[src/rtl/ctrl_pkg.sv]
// Shared definitions for the registered RV32I control decoder.
// Bundle bit map (LSB first): 0 reg_write, 1 alu_src_a, 2 alu_src_b, 3 mem_wr,
// 4 mem_rd, 5 branch, 6 mem_to_reg, 7 jal, 8 imm_to_reg, 9 pc_to_reg,
// 10 cmp_branch, 11 ILL, 12 SYS.
package ctrl_pkg;

  localparam int unsigned CTRL_W = 13;
  localparam int unsigned B_ILL  = 11;

  typedef enum logic [6:0] {
    OP_LOAD   = 7'b0000011,
    OP_FENCE  = 7'b0001111,
    OP_OPIMM  = 7'b0010011,
    OP_AUIPC  = 7'b0010111,
    OP_STORE  = 7'b0100011,
    OP_OP     = 7'b0110011,
    OP_LUI    = 7'b0110111,
    OP_BRANCH = 7'b1100011,
    OP_JALR   = 7'b1100111,
    OP_JAL    = 7'b1101111,
    OP_SYSTEM = 7'b1110011
  } opcode_e;

  localparam logic [CTRL_W-1:0] CTRL_JAL    = 13'h02A7;
  localparam logic [CTRL_W-1:0] CTRL_LUI    = 13'h0105;
  localparam logic [CTRL_W-1:0] CTRL_AUIPC  = 13'h0007;
  localparam logic [CTRL_W-1:0] CTRL_BRANCH = 13'h0426;
  localparam logic [CTRL_W-1:0] CTRL_STORE  = 13'h000C;
  localparam logic [CTRL_W-1:0] CTRL_LOAD   = 13'h0055;
  localparam logic [CTRL_W-1:0] CTRL_OPIMM  = 13'h0005;
  localparam logic [CTRL_W-1:0] CTRL_OP     = 13'h0001;
  localparam logic [CTRL_W-1:0] CTRL_SYS    = 13'h1000;
  localparam logic [CTRL_W-1:0] CTRL_ILL    = 13'h0800;

endpackage

[src/rtl/ctrl_decode_lane.sv]
// Combinational opcode -> control bundle for one lane.
// Ports:
//   i_opcode  7-bit RV32I major opcode
//   o_ctrl    CTRL_W-bit control bundle; unknown opcodes give the ILL-only bundle
module ctrl_decode_lane
  import ctrl_pkg::*;
#(
  parameter bit EN_SYSTEM = 1'b0
) (
  input  logic [6:0]        i_opcode,
  output logic [CTRL_W-1:0] o_ctrl
);

  always_comb begin
    o_ctrl = CTRL_ILL;
    case (i_opcode)
      OP_JAL, OP_JALR:      o_ctrl = CTRL_JAL;
      OP_LUI:               o_ctrl = CTRL_LUI;
      OP_AUIPC:             o_ctrl = CTRL_AUIPC;
      OP_BRANCH:            o_ctrl = CTRL_BRANCH;
      OP_STORE:             o_ctrl = CTRL_STORE;
      OP_LOAD:              o_ctrl = CTRL_LOAD;
      OP_OPIMM:             o_ctrl = CTRL_OPIMM;
      OP_OP:                o_ctrl = CTRL_OP;
      OP_FENCE, OP_SYSTEM:  o_ctrl = EN_SYSTEM ? CTRL_SYS : CTRL_ILL;
      default:              o_ctrl = CTRL_ILL;
    endcase
  end

endmodule

[src/rtl/ctrl_decode_pipe.sv]
// Registered, flow-controlled control decoder: LANES opcodes per beat are
// decoded and stored in a 2-entry FIFO skid buffer with valid/ready on both
// sides; a saturating counter tracks illegal lanes accepted since reset.
// Ports:
//   clk_w_i, rst_w_i_l          clock / async active-low reset
//   flush_w_i_h                 synchronous discard of all buffered beats
//   in_valid_w_i_h/in_ready_w_o_h/in_opcode_w_i      upstream beat (7 bits per lane)
//   out_valid_w_o_h/out_ready_w_i_h/out_ctrl_w_o     downstream beat (13 bits per lane)
//   out_illegal_w_o_h           any lane of the presented beat is illegal
//   ill_cnt_w_o                 saturating count of accepted illegal lanes
module ctrl_decode_pipe
  import ctrl_pkg::*;
#(
  parameter int unsigned LANES     = 1,
  parameter bit          EN_SYSTEM = 1'b0,
  parameter int unsigned CNT_W     = 8
) (
  input  logic                      clk_w_i,
  input  logic                      rst_w_i_l,
  input  logic                      flush_w_i_h,
  input  logic                      in_valid_w_i_h,
  output logic                      in_ready_w_o_h,
  input  logic [7*LANES-1:0]        in_opcode_w_i,
  output logic                      out_valid_w_o_h,
  input  logic                      out_ready_w_i_h,
  output logic [CTRL_W*LANES-1:0]   out_ctrl_w_o,
  output logic                      out_illegal_w_o_h,
  output logic [CNT_W-1:0]          ill_cnt_w_o
);

  logic [CTRL_W*LANES-1:0] w_dec;
  logic [CTRL_W*LANES-1:0] r_mem [2];
  logic                    r_wr_ptr;
  logic                    r_rd_ptr;
  logic [1:0]              r_count;
  logic [1:0]              w_count_next;
  logic                    r_in_ready;
  logic [CNT_W-1:0]        r_ill_cnt;
  logic [CNT_W-1:0]        w_ill_next;
  logic [2:0]              w_ill_num;
  logic [CNT_W+2:0]        w_ill_sum;
  logic                    w_accept;
  logic                    w_pop;
  logic                    w_out_valid;

  for (genvar k = 0; k < LANES; k++) begin : g_lane
    ctrl_decode_lane #(.EN_SYSTEM(EN_SYSTEM)) u_lane (
      .i_opcode (in_opcode_w_i[7*k +: 7]),
      .o_ctrl   (w_dec[CTRL_W*k +: CTRL_W])
    );
  end

  assign w_out_valid = (r_count != 2'd0);
  assign w_accept    = in_valid_w_i_h & r_in_ready;
  assign w_pop       = w_out_valid & out_ready_w_i_h;

  always_comb begin
    w_count_next = r_count;
    case ({w_accept, w_pop})
      2'b10:   w_count_next = r_count + 2'd1;
      2'b01:   w_count_next = r_count - 2'd1;
      default: w_count_next = r_count;
    endcase
  end

  always_comb begin
    w_ill_num = '0;
    for (int unsigned k = 0; k < LANES; k++) begin
      w_ill_num = w_ill_num + 3'(w_dec[CTRL_W*k + B_ILL]);
    end
    w_ill_sum  = (CNT_W+3)'(r_ill_cnt) + (CNT_W+3)'(w_ill_num);
    w_ill_next = (w_ill_sum > (CNT_W+3)'({CNT_W{1'b1}})) ? '1 : w_ill_sum[CNT_W-1:0];
  end

  // in_ready is registered from the next-state count so it never depends
  // combinationally on in_valid.
  always_ff @(posedge clk_w_i or negedge rst_w_i_l) begin
    if (!rst_w_i_l) begin
      r_mem      <= '{default: '0};
      r_wr_ptr   <= 1'b0;
      r_rd_ptr   <= 1'b0;
      r_count    <= 2'd0;
      r_in_ready <= 1'b0;
      r_ill_cnt  <= '0;
    end else if (flush_w_i_h) begin
      r_wr_ptr   <= 1'b0;
      r_rd_ptr   <= 1'b0;
      r_count    <= 2'd0;
      r_in_ready <= 1'b1;
    end else begin
      if (w_accept) begin
        r_mem[r_wr_ptr] <= w_dec;
        r_wr_ptr        <= ~r_wr_ptr;
        r_ill_cnt       <= w_ill_next;
      end
      if (w_pop) begin
        r_rd_ptr <= ~r_rd_ptr;
      end
      r_count    <= w_count_next;
      r_in_ready <= (w_count_next != 2'd2);
    end
  end

  always_comb begin
    out_ctrl_w_o      = w_out_valid ? r_mem[r_rd_ptr] : '0;
    out_illegal_w_o_h = 1'b0;
    for (int unsigned k = 0; k < LANES; k++) begin
      out_illegal_w_o_h = out_illegal_w_o_h | out_ctrl_w_o[CTRL_W*k + B_ILL];
    end
  end

  assign in_ready_w_o_h  = r_in_ready;
  assign out_valid_w_o_h = w_out_valid;
  assign ill_cnt_w_o     = r_ill_cnt;

endmodule

[config.mk]
export PLATFORM = ihp-sg13g2
export DESIGN_NAME = ctrl_decode_pipe
export DESIGN_NICKNAME = d
export VERILOG_FILES = /design/src/rtl/ctrl_pkg.sv /design/src/rtl/ctrl_decode_lane.sv /design/src/rtl/ctrl_decode_pipe.sv
export SDC_FILE = /design/constraint.sdc
export NUM_CORES = 1
export LEC_CHECK = 0
export ABC_AREA = 1
export BUFFER_PORTS_ARGS = -buffer_cell sg13g2_buf_4
export CAP_MARGIN = 20
export CORE_MARGIN = 18
export CORE_UTILIZATION = 58
export CTS_CLUSTER_DIAMETER = 40
export CTS_CLUSTER_SIZE = 5
export DETAILED_ROUTE_END_ITERATION = 8
export PLACE_DENSITY_LB_ADDON = 0.08
export SLEW_MARGIN = 20
export SYNTH_ARGS = -nofsm -noshare
export SYNTH_HDL_FRONTEND = slang
export SYNTH_SLANG_ARGS = --single-unit
[constraint.sdc]
create_clock -name clk_w_i -period 3.1 [get_ports clk_w_i]
set_input_delay 0.31 -clock clk_w_i [delete_from_list [all_inputs] [get_ports clk_w_i]]
set_output_delay 0.31 -clock clk_w_i [all_outputs]
set_load 0.005 [all_outputs]
Word level (Yosys, flattened, before mapping). Index checks and enable logic that the tools add are counted.

Bits in registers: 39. Bits of input ports: 12. Logic and storage cells: 55.

$add $sub $neg: 3. Order comparisons: 4. Equality and inequality tests: 12. Multiplexer cells: 16. Bitwise gates (word level): 7. Reductions and logical operators: 6.

Operators with widths (count): $pmux W12 S8 (1); $mux W13 (5); $bwmux W26 (1); $eq A7 B6 Y1 const B (3); $eq A7 B7 Y1 const B (3); $eq A7 B5 Y1 const B (2); $demux W13 S1 (1); $add A8 B1 Y9 (1); $gt A9 B8 Y1 const B (1); $mux W8 (1); $eq A7 B2 Y1 const B (1); $reduce_bool A2 Y1 (3); $mux W1 (5); $ge A2 B2 Y1 const B (2); $not A1 Y2 (2); $pmux W2 S2 (1); $not A1 Y1 (3); $add A2 B1 Y2 const B (1); $and A1 B1 Y1 (2); $eq A2 B1 Y1 const B (1); $eq A2 B2 Y1 const B (1); $lt A2 B1 Y1 const B (1); $mux W2 (1); $ne A2 B2 Y1 const B (1); 4 further kinds (4).

Logic depth before layout (Yosys ltp). Gate-level depths: netlist of the first run.

Depth in word-level cells: 6. Depth in mapped cells: 12. Depth with buffers taken out: 12.

Hierarchy. A second synthesis of the first run with hierarchy kept.

Cell total of the unflattened synthesis: 254. Area total of the unflattened synthesis: 3737.7 µm².

Modules (own cells, without submodules): ctrl_decode_pipe (instances 1, cells an instance 219, area each 3440.1 µm²); ctrl_decode_lane (instances 1, cells an instance 35, area each 297.6 µm²).

Worst setup path before layout of the first run. OpenSTA, ideal clock, no wires.

Path type: input to register. Start point: input port in_opcode_w_i[1]. End point: register r_ill_cnt[1] (netlist: ill_cnt_w_o[1]). Arrival time: 1.119 ns. Required time: 2.972 ns. Slack: 1.853 ns. Stages: 12. Buffers on the path: 1. Path through: nand2_1 > inv_1 > nand2_2 > nor2_2 > nor2_2 > nand3_1 > nor2_2 > nand2_2 > nor2b_2 > nand3_1 > buf_4 > o21ai_1.

Word-level cells in the longest chain between the ends: 6.

RTL lines: from (decl) (line ctrl_decode_pipe.sv:23) `input logic [7*LANES-1:0] in_opcode_w_i,`; $eq A7 B7 Y1 (line ctrl_decode_lane.sv:16) `case (i_opcode)`; $reduce_or A2 Y1 (line ctrl_decode_lane.sv:16); $pmux W12 S8 * (line ctrl_decode_lane.sv:16); $add A8 B1 Y9 * (line ctrl_decode_pipe.sv:71) `w_ill_sum = (CNT_W+3)'(r_ill_cnt) + (CNT_W+3)'(w_ill_num);`; $gt A9 B8 Y1 (line ctrl_decode_pipe.sv:72) `w_ill_next = (w_ill_sum > (CNT_W+3)'({CNT_W{1'b1}})) ? '1 : w_ill_sum[CNT_W-1:0];`; $mux W8 * (line ctrl_decode_pipe.sv:72); to (signal assigned) (line ctrl_decode_pipe.sv:94) `r_ill_cnt <= w_ill_next;`; to (decl) (line ctrl_decode_pipe.sv:38) `logic [CNT_W-1:0] r_ill_cnt;`.

Mark *: on every way between the ends. The rest lies on a longest branch, timed or not. A chain may end at the register's enable or synchronous reset.

Final worst setup path of the first run.
Start point: register r_rd_ptr. End point: output port out_ctrl_w_o[0].

Word-level cells in the longest chain between the ends: 5.

RTL lines: from (decl) (line ctrl_decode_pipe.sv:34) `logic r_rd_ptr;`; from (signal assigned) (line ctrl_decode_pipe.sv:97) `r_rd_ptr <= ~r_rd_ptr;`; $not A1 Y2 (implied by the code) (line ctrl_decode_pipe.sv:105) `out_ctrl_w_o = w_out_valid ? r_mem[r_rd_ptr] : '0;`; $mux W13 (implied by the code) (3 in a row) (line ctrl_decode_pipe.sv:105); $mux W13 (line ctrl_decode_pipe.sv:105); to (decl) (line ctrl_decode_pipe.sv:26) `output logic [CTRL_W*LANES-1:0] out_ctrl_w_o,`.

No other way between the ends. The select of a mux whose other input is x is not followed.

==> results.py, run 1 <==
metrics = {
    "worst_setup_path": {
        "crit_slowest_cell": "buf_1",
        "crit_fanout": 8,
        "crit_chain": "buf_1, buf_1, nor2_1, a221oi_1, buf_4",
        "crit_buf_inv": 3,
        "critical_path_arrival_ns": 1.13,
        "r2r_slack_ns": 1.80,
        "cpPeakStageDelay_ns": 0.21,
        "end_kind": "primary output",
        "critPathTopFamily": "buffers and inverters",
        "cp-start-kind": "register",
        "critical_path_class": "register to primary output",
        "critPathMostFrequentCell": "buf_1",
        "cp.required_ns": 2.79,
    },
    "synthesis": {
        "synth_cell_types": 25,
        "syn_area_per_cell_sq_um": 15.5,
        "ys.flop_type": "dfrbpq_1",
        "synthTopCellsByCount": "33 x dfrbpq_1, 31 x nand2_1, 26 x nor2_1",
        "synth-seq-cells": 33,
        "synth_comb_area_leader": "simple AND/OR/NAND/NOR gates",
        "synth_top_cell_by_area": "dfrbpq_1",
        "yosys-top-cells-area": "dfrbpq_1 53%, nand2_1 7.4%, nor2_1 6.2%",
        "synth-compound-area-share_pct": 12.2,
        "synthXorXnorAreaFrac_pct": 1.90,
        "muxShareOfSynthArea_pct": 4.16,
        "synth_cells": 197,
        "synth_most_common_cell": "dfrbpq_1",
        "synthSimpleGateAreaFrac_pct": 21.6,
        "yosysSeqAreaShare_pct": 52.9,
        "synth_area_sq_um": 3050,
        "synth_top_cell_area_share_pct": 52.9,
        "yosys_warnings": 1,
        "synth.net_count": 209,
    },
    "floorplanning": {
        "dieArea_sq_um": 11800,
        "core_sq_um": 4900,
        "ios": 36,
        "rows": 18,
        "dieHeight_microns": 109,
        "initial_core_util_pct": 62.3,
        "dieWidth_microns": 109,
        "taps": 0,
    },
    "power_and_ir_drop": {
        "p_int_mw": 1.07,
        "pwr-share-seq_pct": 56.3,
        "swShare_pct": 25.2,
        "power_density_nw_per_um2": 382,
        "comb_power_share_pct": 28.1,
        "clockPowerShare_pct": 15.6,
        "max-vdd-ir-drop_mv": 6.88,
        "power_mw": 1.43,
        "p_leak_nw": 98.4,
        "power.switching_mw": 0.359,
    },
    "finish": {
        "nFillCells": 218,
        "antenna_cells": 0,
        "fin_nets": 257,
        "post_route_cells_drive_above_1_share_pct": 21.2,
        "multi_input_area_sq_um": 1220,
        "fin_cells": 250,
        "area_delta_synth_final_pct": 22.2,
        "seqCellArea_sq_um": 1620,
    },
    "placed_design": {
        "dpl.cell_count": 234,
        "place_ws_ns": 1.52,
        "gp_congestion": 0.490,
        "portBuffers": 34,
        "dp_hpwl_microns": 4590,
    },
    "clocking": {
        "ctsResizeCount": 0,
        "cts-root-buf": "buf_4",
        "insertion_delay_ns": 0.22,
        "h-tree-depth": 3,
        "clk_transition_reported_paths_ns": 0.04,
        "cts_max_path_buffers": 2,
        "cts_tree": "done",
        "post_cts.repair.setup_buffers": 0,
        "clock-sinks": 33,
        "cts-buffers-inserted": 9,
        "postCtsHoldBufs": 0,
    },
    "drt": {
        "dr.pass1.iters": 5,
        "vias_per_cell": 5.88,
        "ant_nets": 0,
        "wl_metal4_microns": 154,
        "dr_wl_metal3_microns": 2530,
        "post-route-drc-count": 0,
        "drt_iter0_markers": 87,
        "vias": 1471,
        "wire_per_inst_microns": 23.6,
        "wl_metal2_microns": 3220,
        "wirelength_microns": 5900,
    },
    "global_routing": {
        "antenna_found_initial": 0,
        "grt_usage_pct": 7.42,
        "grt_first_pass_wirelength_microns": 9580,
        "grt_max_degree": 9,
        "overflow": 0,
        "grt_pass1_vias": 1483,
    },
    "sta": {
        "slew_headroom_pct": 87.4,
        "fin_setup_tns_ns": 0,
        "clock_skew_ns": 0.00520,
        "period_share_pct": 46.5,
        "worst_slack_ns": 1.66,
        "rsz0062_at_grt": "no",
        "setup_viol": 0,
        "max_slew.worst_pin.slew_ns": 0.316,
        "drv_slew": 0,
        "max_freq_mhz": 693,
        "fin_crit_ns": 1.44,
        "drv_fanout": 0,
        "final_hold_viol_count": 0,
    },
    "flow_run": {
        "cap_violations": 0,
    },
    "worst_hold_path": {
        "hold_class": "input pin to register",
    },
    "outcome": {
        "run_status": "completed",
    },
}
==> area by class of cell <==
cell class              instances  area share (%)
flip-flops and latches         33            43.3
multi-input cells             129            32.6
repair buffers                 45            15.4
inverters                      26            3.94
clock buffers                   9            3.50
clock inverters                 7            1.02
tie cells                       1           0.195
==> routing by layer <==
layer / vias to the layer above / global-route usage [%] / share of wire [%]
Metal5: - / 0 / 0
Metal1: 768 / - / -
Metal2: 664 / 19.5 / 55
Metal3: 39 / 11.3 / 43
Metal4: 0 / 0.0403 / 2.6
==> state kept, by name, summed over array words and instances, names as in the netlist <==
signal / count
in_ready_w_o_h: 1
ill_cnt_w_o: 8
r_rd_ptr: 1
r_wr_ptr: 1
r_mem: 20
r_count: 2
==> per-stage QoR <==
step | cell area, sq um | utilization (%) | hold WS [ns]
floorplan | 3050 | - | 0.279
global placement | 3560 | 72.7 | 0.292
detailed placement | 3560 | 72.7 | 0.295
CTS | 3730 | 76.1 | 0.227
global route | 3730 | 76.1 | 0.217
finish | 3730 | 76.1 | 0.234
==> path summary, 6_finish.rpt <==
kind | start | endpoint | cells after the start
min in group asynchronous | rst_w_i_l | ill_cnt_w_o[4] | 1
min reg2reg | r_mem[3] | r_mem[3] | 2
min | flush_w_i_h | r_count[0] | 2
max | r_rd_ptr | out_ctrl_w_o[0] | 5
max reg2reg | in_ready_w_o_h | r_mem[22] | 7
max in group asynchronous | rst_w_i_l | r_mem[3] | 4
==> logic make-up (layout without fill, tap and decap cells) <==
family          count (synthesis)  after routing
mux                             7              7
xor+xnor                        4              4
other cells                     1              1
buf+inv                        34             87
flops                          33             33
compound gates                 37             37
simple gates                   81             81
==> power groups by stage <==
stage,Sequential [mW],Clock [mW],Combinational [mW]
2_1_floorplan,0.797,0,0.195
3_3_place_gp,0.803,0,0.389
3_5_place_dp,0.812,0,0.399
4_1_cts,0.804,0.225,0.408
5_1_grt,0.813,0.247,0.445
6_report,0.804,0.222,0.400
==> placed cells by master, fill, tap and decap left out <==
master    count
mux2_1        7
nor2_1       26
nand4_1       2
xnor2_1       4
nor3_1        1
buf_1        11
nand2b_1      1
dfrbpq_1     33
nor2_2        5
nand2_2       2
inv_4         1
o21ai_1      16
inv_1        32
nand2_1      31
nand3_1       7
tielo         1
buf_4        43
nor2b_1       1
and2_1        2
a21oi_1      14
nor2b_2       1
a221oi_1      6
a21o_1        1
nor4_1        1
nor3_2        1
(Power assumes the default switching activity.)
==> run 2: changes to the inputs <==
- CORE_UTILIZATION: 58 -> 55
- clock period: 3.1 -> 1.5 ns (I/O delays scaled with it)
==> results.py, run 2 (synthesized netlist as in run 1, its figures left out) <==
metrics = {
    "clocking": {
        "cts-root-buf": "buf_4",
        "cts_tree": "done",
        "clock-sinks": 33,
        "post_cts.repair.setup_buffers": 0,
        "ctsResizeCount": 0,
        "postCtsHoldBufs": 0,
        "cts_max_path_buffers": 2,
        "clk_transition_reported_paths_ns": 0.04,
        "cts-buffers-inserted": 9,
        "h-tree-depth": 3,
        "insertion_delay_ns": 0.22,
    },
    "worst_setup_path": {
        "crit_chain": "buf_4, inv_4, nand3_1, nor2_2, nor2_2, nand3_1, nor2_2, nand2_2, nor2b_2, nand3_1, nand2_1",
        "rr_worst_depth": 6,
        "end_kind": "register",
        "crit_slowest_cell": "nand3_1",
        "rr_startpoint": "ill_cnt_w_o[0]",
        "r2r_slack_ns": 0.35,
        "r2r-end": "ill_cnt_w_o[6]",
        "critical_path_arrival_ns": 1.32,
        "cpPeakStageDelay_ns": 0.26,
        "crit_fanout": 7,
        "critical_path_class": "input pin to register",
        "cp-start-kind": "input pin",
        "cp.required_ns": 1.59,
    },
    "sta": {
        "worst_slack_ns": 0.268,
        "max_freq_mhz": 812,
        "period_share_pct": 82.1,
        "drv_fanout": 0,
        "clock_skew_ns": 0.00428,
        "worst_hold_slack_ns": 0.0776,
        "slew_headroom_pct": 88.1,
        "max_slew.worst_pin.slew_ns": 0.298,
        "rsz0062_at_grt": "no",
        "fin_setup_tns_ns": 0,
        "fin_crit_ns": 1.23,
        "drv_slew": 0,
        "final_hold_viol_count": 0,
        "setup_viol": 0,
    },
    "placed_design": {
        "dp_hpwl_microns": 4380,
        "gp_congestion": 0.485,
        "place_ws_ns": 0.0833,
        "place_area_sq_um": 3560,
        "dpl.cell_count": 234,
        "portBuffers": 34,
    },
    "flow_run": {
        "cap_violations": 0,
    },
    "power_and_ir_drop": {
        "max-vdd-ir-drop_mv": 10.5,
        "power_mw": 2.92,
        "p_leak_nw": 119,
        "power_density_nw_per_um2": 783,
    },
    "drt": {
        "post-route-drc-count": 0,
        "dr.pass1.iters": 4,
        "vias_per_cell": 5.75,
        "drt_iter0_markers": 98,
        "vias": 1437,
        "ant_nets": 0,
        "wirelength_microns": 5550,
        "wl_metal4_microns": 136,
        "wire_per_inst_microns": 22.2,
        "wl_metal2_microns": 2990,
        "dr_wl_metal3_microns": 2420,
    },
    "finish": {
        "largest_reg_flops": 20,
        "antenna_cells": 0,
        "mostFrequentLayoutCells": "43 x buf_4, 33 x dfrbpq_1, 32 x inv_1, 31 x nand2_1, 26 x nor2_1",
        "final_util_pct": 70.3,
        "largest-register": "r_mem",
        "multi_input_area_sq_um": 1220,
        "post_route_cells_drive_above_1_share_pct": 21.6,
        "fin_cells": 250,
        "final_area_sq_um": 3730,
        "area_delta_synth_final_pct": 22.2,
        "nFillCells": 267,
        "fin_nets": 257,
        "layout_commonest_cell": "buf_4",
        "seqCellArea_sq_um": 1620,
    },
    "floorplanning": {
        "dieArea_sq_um": 12200,
        "core_sq_um": 5310,
        "ios": 36,
        "taps": 0,
        "dieWidth_microns": 111,
        "dieHeight_microns": 111,
        "initial_core_util_pct": 57.5,
        "rows": 19,
    },
    "worst_hold_path": {
        "hold_class": "input pin to register",
        "holdPathStages": 2,
        "min_from": "flush_w_i_h",
        "min_to": "r_count[0]",
    },
    "global_routing": {
        "grt_usage_pct": 6.69,
        "grt_max_degree": 9,
        "grt_first_pass_wirelength_microns": 9010,
        "grt_pass1_vias": 1454,
        "antenna_found_initial": 0,
        "overflow": 0,
    },
    "outcome": {
        "run_status": "completed",
    },
}
[run 2: area by class of cell]
cell class	instances	share of cell area (%)
Clock inverter	7	1.02
Tie cell	1	0.194
Inverter	26	3.94
Sequential cell	33	43.3
Timing Repair Buffer	45	15.4
Clock buffer	9	3.50
Multi-Input combinational cell	129	32.6
[run 2: where the power goes]
group	switching (mW)	internal (mW)	total, mW
Clock	0.217	0.234	0.451
Sequential	0.113	1.55	1.67
Combinational	0.388	0.418	0.806
[run 2: worst max path at each step]
stage | from | end | slack [ns] | depth (start not counted)
after floorplan | in_opcode_w_i[1] | ill_cnt_w_o[1] | 0.41 | 12
after global placement | in_opcode_w_i[4] | ill_cnt_w_o[6] | 0.17 | 11
after detailed placement | in_opcode_w_i[4] | ill_cnt_w_o[6] | 0.08 | 11
after CTS | in_opcode_w_i[4] | ill_cnt_w_o[6] | 0.28 | 11
after global routing | in_opcode_w_i[4] | ill_cnt_w_o[3] | 0.13 | 11
final | in_opcode_w_i[4] | ill_cnt_w_o[6] | 0.27 | 11
[run 2: metal layers]
layer / track usage, % / vias up / part of all wire (%)
Metal1: - / 771 / -
Metal2: 16.7 / 635 / 54
Metal3: 10.6 / 31 / 44
Metal4: 0.198 / 0 / 2.5
Metal5: 0 / - / 0
[run 2: critical path: cells and delay by family]
kind                   cells  cell delay (ns)
buffers and inverters      2             0.11
AND/OR/NAND/NOR            9             1.05
==> run 3: changes to the inputs <==
- CORE_UTILIZATION: 55 -> 49
- clock period: 1.5 -> 1.1 ns (I/O delays scaled with it)
==> results.py, run 3 (synthesized netlist as in run 1, its figures left out) <==
metrics = {
    "worst_setup_path": {
        "crit_slowest_cell": "dfrbpq_2",
        "rr_worst_depth": 9,
        "critical_path_arrival_ns": 0.92,
        "crit_chain": "buf_4, buf_1, a221oi_1, buf_4",
        "critical_path_class": "register to primary output",
        "end_kind": "primary output",
        "cpPeakStageDelay_ns": 0.22,
        "crit_fanout": 8,
        "rr_startpoint": "r_count[1]",
        "critPathMostFrequentCell": "buf_4",
        "r2r-end": "in_ready_w_o_h",
        "r2r_slack_ns": 0.11,
        "cp-start-kind": "register",
        "cp.required_ns": 0.99,
    },
    "clocking": {
        "clk_transition_reported_paths_ns": 0.04,
        "cts_tree": "done",
        "insertion_delay_ns": 0.22,
        "postCtsHoldBufs": 0,
        "cts-root-buf": "buf_4",
        "h-tree-depth": 3,
        "cts_max_path_buffers": 2,
        "cts-buffers-inserted": 9,
        "clock-sinks": 33,
    },
    "floorplanning": {
        "taps": 0,
        "initial_core_util_pct": 51.6,
        "dieHeight_microns": 115,
        "dieWidth_microns": 115,
        "rows": 20,
        "ios": 36,
        "core_sq_um": 5910,
        "dieArea_sq_um": 13200,
    },
    "finish": {
        "layout_commonest_cell": "buf_4",
        "final_area_sq_um": 4030,
        "antenna_cells": 0,
        "nFillCells": 315,
        "largest-register": "r_mem",
        "mostFrequentLayoutCells": "45 x buf_4, 34 x buf_1, 31 x nand2_1, 30 x inv_1, 29 x dfrbpq_1",
        "area_delta_synth_final_pct": 32.0,
        "final_util_pct": 68.2,
        "post_route_cells_drive_above_1_share_pct": 26.0,
        "largest_reg_flops": 20,
        "fin_cells": 281,
        "fin_nets": 288,
    },
    "drt": {
        "dr.pass1.iters": 4,
        "dr_wl_metal3_microns": 2620,
        "ant_nets": 0,
        "wirelength_microns": 6150,
        "wl_metal2_microns": 3230,
        "drt_iter0_markers": 72,
        "vias": 1555,
        "vias_per_cell": 5.53,
        "wire_per_inst_microns": 21.9,
        "post-route-drc-count": 0,
        "wl_metal4_microns": 303,
    },
    "worst_hold_path": {
        "min_to": "r_count[0]",
        "holdPathStages": 2,
        "hold_class": "input pin to register",
        "min_from": "flush_w_i_h",
    },
    "global_routing": {
        "grt_max_degree": 9,
        "grt_first_pass_wirelength_microns": 9840,
        "grt_pass1_vias": 1599,
        "overflow": 0,
        "grt_usage_pct": 6.96,
        "antenna_found_initial": 0,
    },
    "power_and_ir_drop": {
        "pwr-share-seq_pct": 55.3,
        "clockPowerShare_pct": 14.9,
        "swShare_pct": 25.1,
        "power.switching_mw": 1.04,
        "p_int_mw": 3.09,
        "power_density_nw_per_um2": 1020,
        "power_mw": 4.13,
        "max-vdd-ir-drop_mv": 9.62,
        "comb_power_share_pct": 29.8,
        "p_leak_nw": 138,
    },
    "sta": {
        "setup_viol": 0,
        "worst_hold_slack_ns": 0.0369,
        "max_freq_mhz": 970,
        "slew_headroom_pct": 91.0,
        "clock_skew_ns": 0.00566,
        "drv_fanout": 0,
        "final_hold_viol_count": 0,
        "period_share_pct": 93.7,
        "max_slew.worst_pin.slew_ns": 0.226,
        "drv_slew": 0,
        "fin_crit_ns": 1.03,
        "worst_slack_ns": 0.0692,
        "fin_setup_tns_ns": 0,
    },
    "placed_design": {
        "gp_congestion": 0.505,
        "dp_hpwl_microns": 4910,
        "place_ws_ns": -0.0786,
        "portBuffers": 34,
        "place_area_sq_um": 3790,
        "dpl.cell_count": 262,
    },
    "outcome": {
        "run_status": "completed",
    },
    "flow_run": {
        "cap_violations": 0,
    },
}
==> run 3: cell types whose count changed in the layout (fill, tap and decap cells not counted), moves of 2 or more <==
cell	previous run	this run
a21oi_1	14	11
buf_1	10	34
inv_2	0	2
nor2_2	5	7
nor2_1	26	24
buf_2	1	5
dfrbpq_2	0	4
a21oi_2	0	3
buf_4	43	45
dfrbpq_1	33	29
inv_1	32	30
==> run 3: layout make-up <==
type,instances,area [sq um],share of cell area [%]
flip-flops and latches,33,1620,40.3
multi-input cells,129,1240,30.8
repair buffers,76,838,20.8
inverters,26,151,3.74
clock buffers,9,131,3.24
clock inverters,7,38.1,0.945
tie cells,1,7.26,0.180
==> run 3: worst max path at each step <==
| stage | from | endpoint | slack, ns | cells after the start |
|---|---|---|---|---|
| floorplan | in_opcode_w_i[1] | ill_cnt_w_o[1] | 0.05 | 12 |
| global placement | in_opcode_w_i[4] | ill_cnt_w_o[6] | -0.008 | 13 |
| detailed placement | in_opcode_w_i[1] | ill_cnt_w_o[3] | -0.08 | 13 |
| CTS | r_rd_ptr | out_ctrl_w_o[4] | -0.008 | 4 |
| global route | r_rd_ptr | out_ctrl_w_o[0] | -0.004 | 4 |
| finish | r_rd_ptr | out_ctrl_w_o[0] | 0.07 | 4 |
==> run 3: critical path: cells and delay by family (launching register included) <==
| family | cells | cell delay [ns] |
|---|---|---|
| compound gates | 1 | 0.16 |
| buf+inv | 3 | 0.32 |
| flops | 1 | 0.22 |
==> run 3: per-layer routing <==
metal   vias up  part of all wire (%)  GRT usage (%)
Metal1      832                     -              -
Metal2      683                    52           18.1
Metal3       40                    43           10.6
Metal4        0                   4.9              0
Metal5        -                     0              0
==> run 3: what timing repair did <==
item                       4_1_cts  5_1_grt
pin swaps                        0        2
gates resized for setup          1       15
setup buffers                    0        3
setup endpoints to repair        6       21
==> run 3: power by group through the flow <==
| stage | registers [mW] | logic (mW) | clock network [mW] |
|---|---|---|---|
| floorplan | 2.25 | 0.548 | 0 |
| global placement | 2.27 | 1.14 | 0 |
| detailed placement | 2.29 | 1.18 | 0 |
| CTS | 2.27 | 1.20 | 0.632 |
| global route | 2.31 | 1.38 | 0.690 |
| finish | 2.28 | 1.23 | 0.615 |
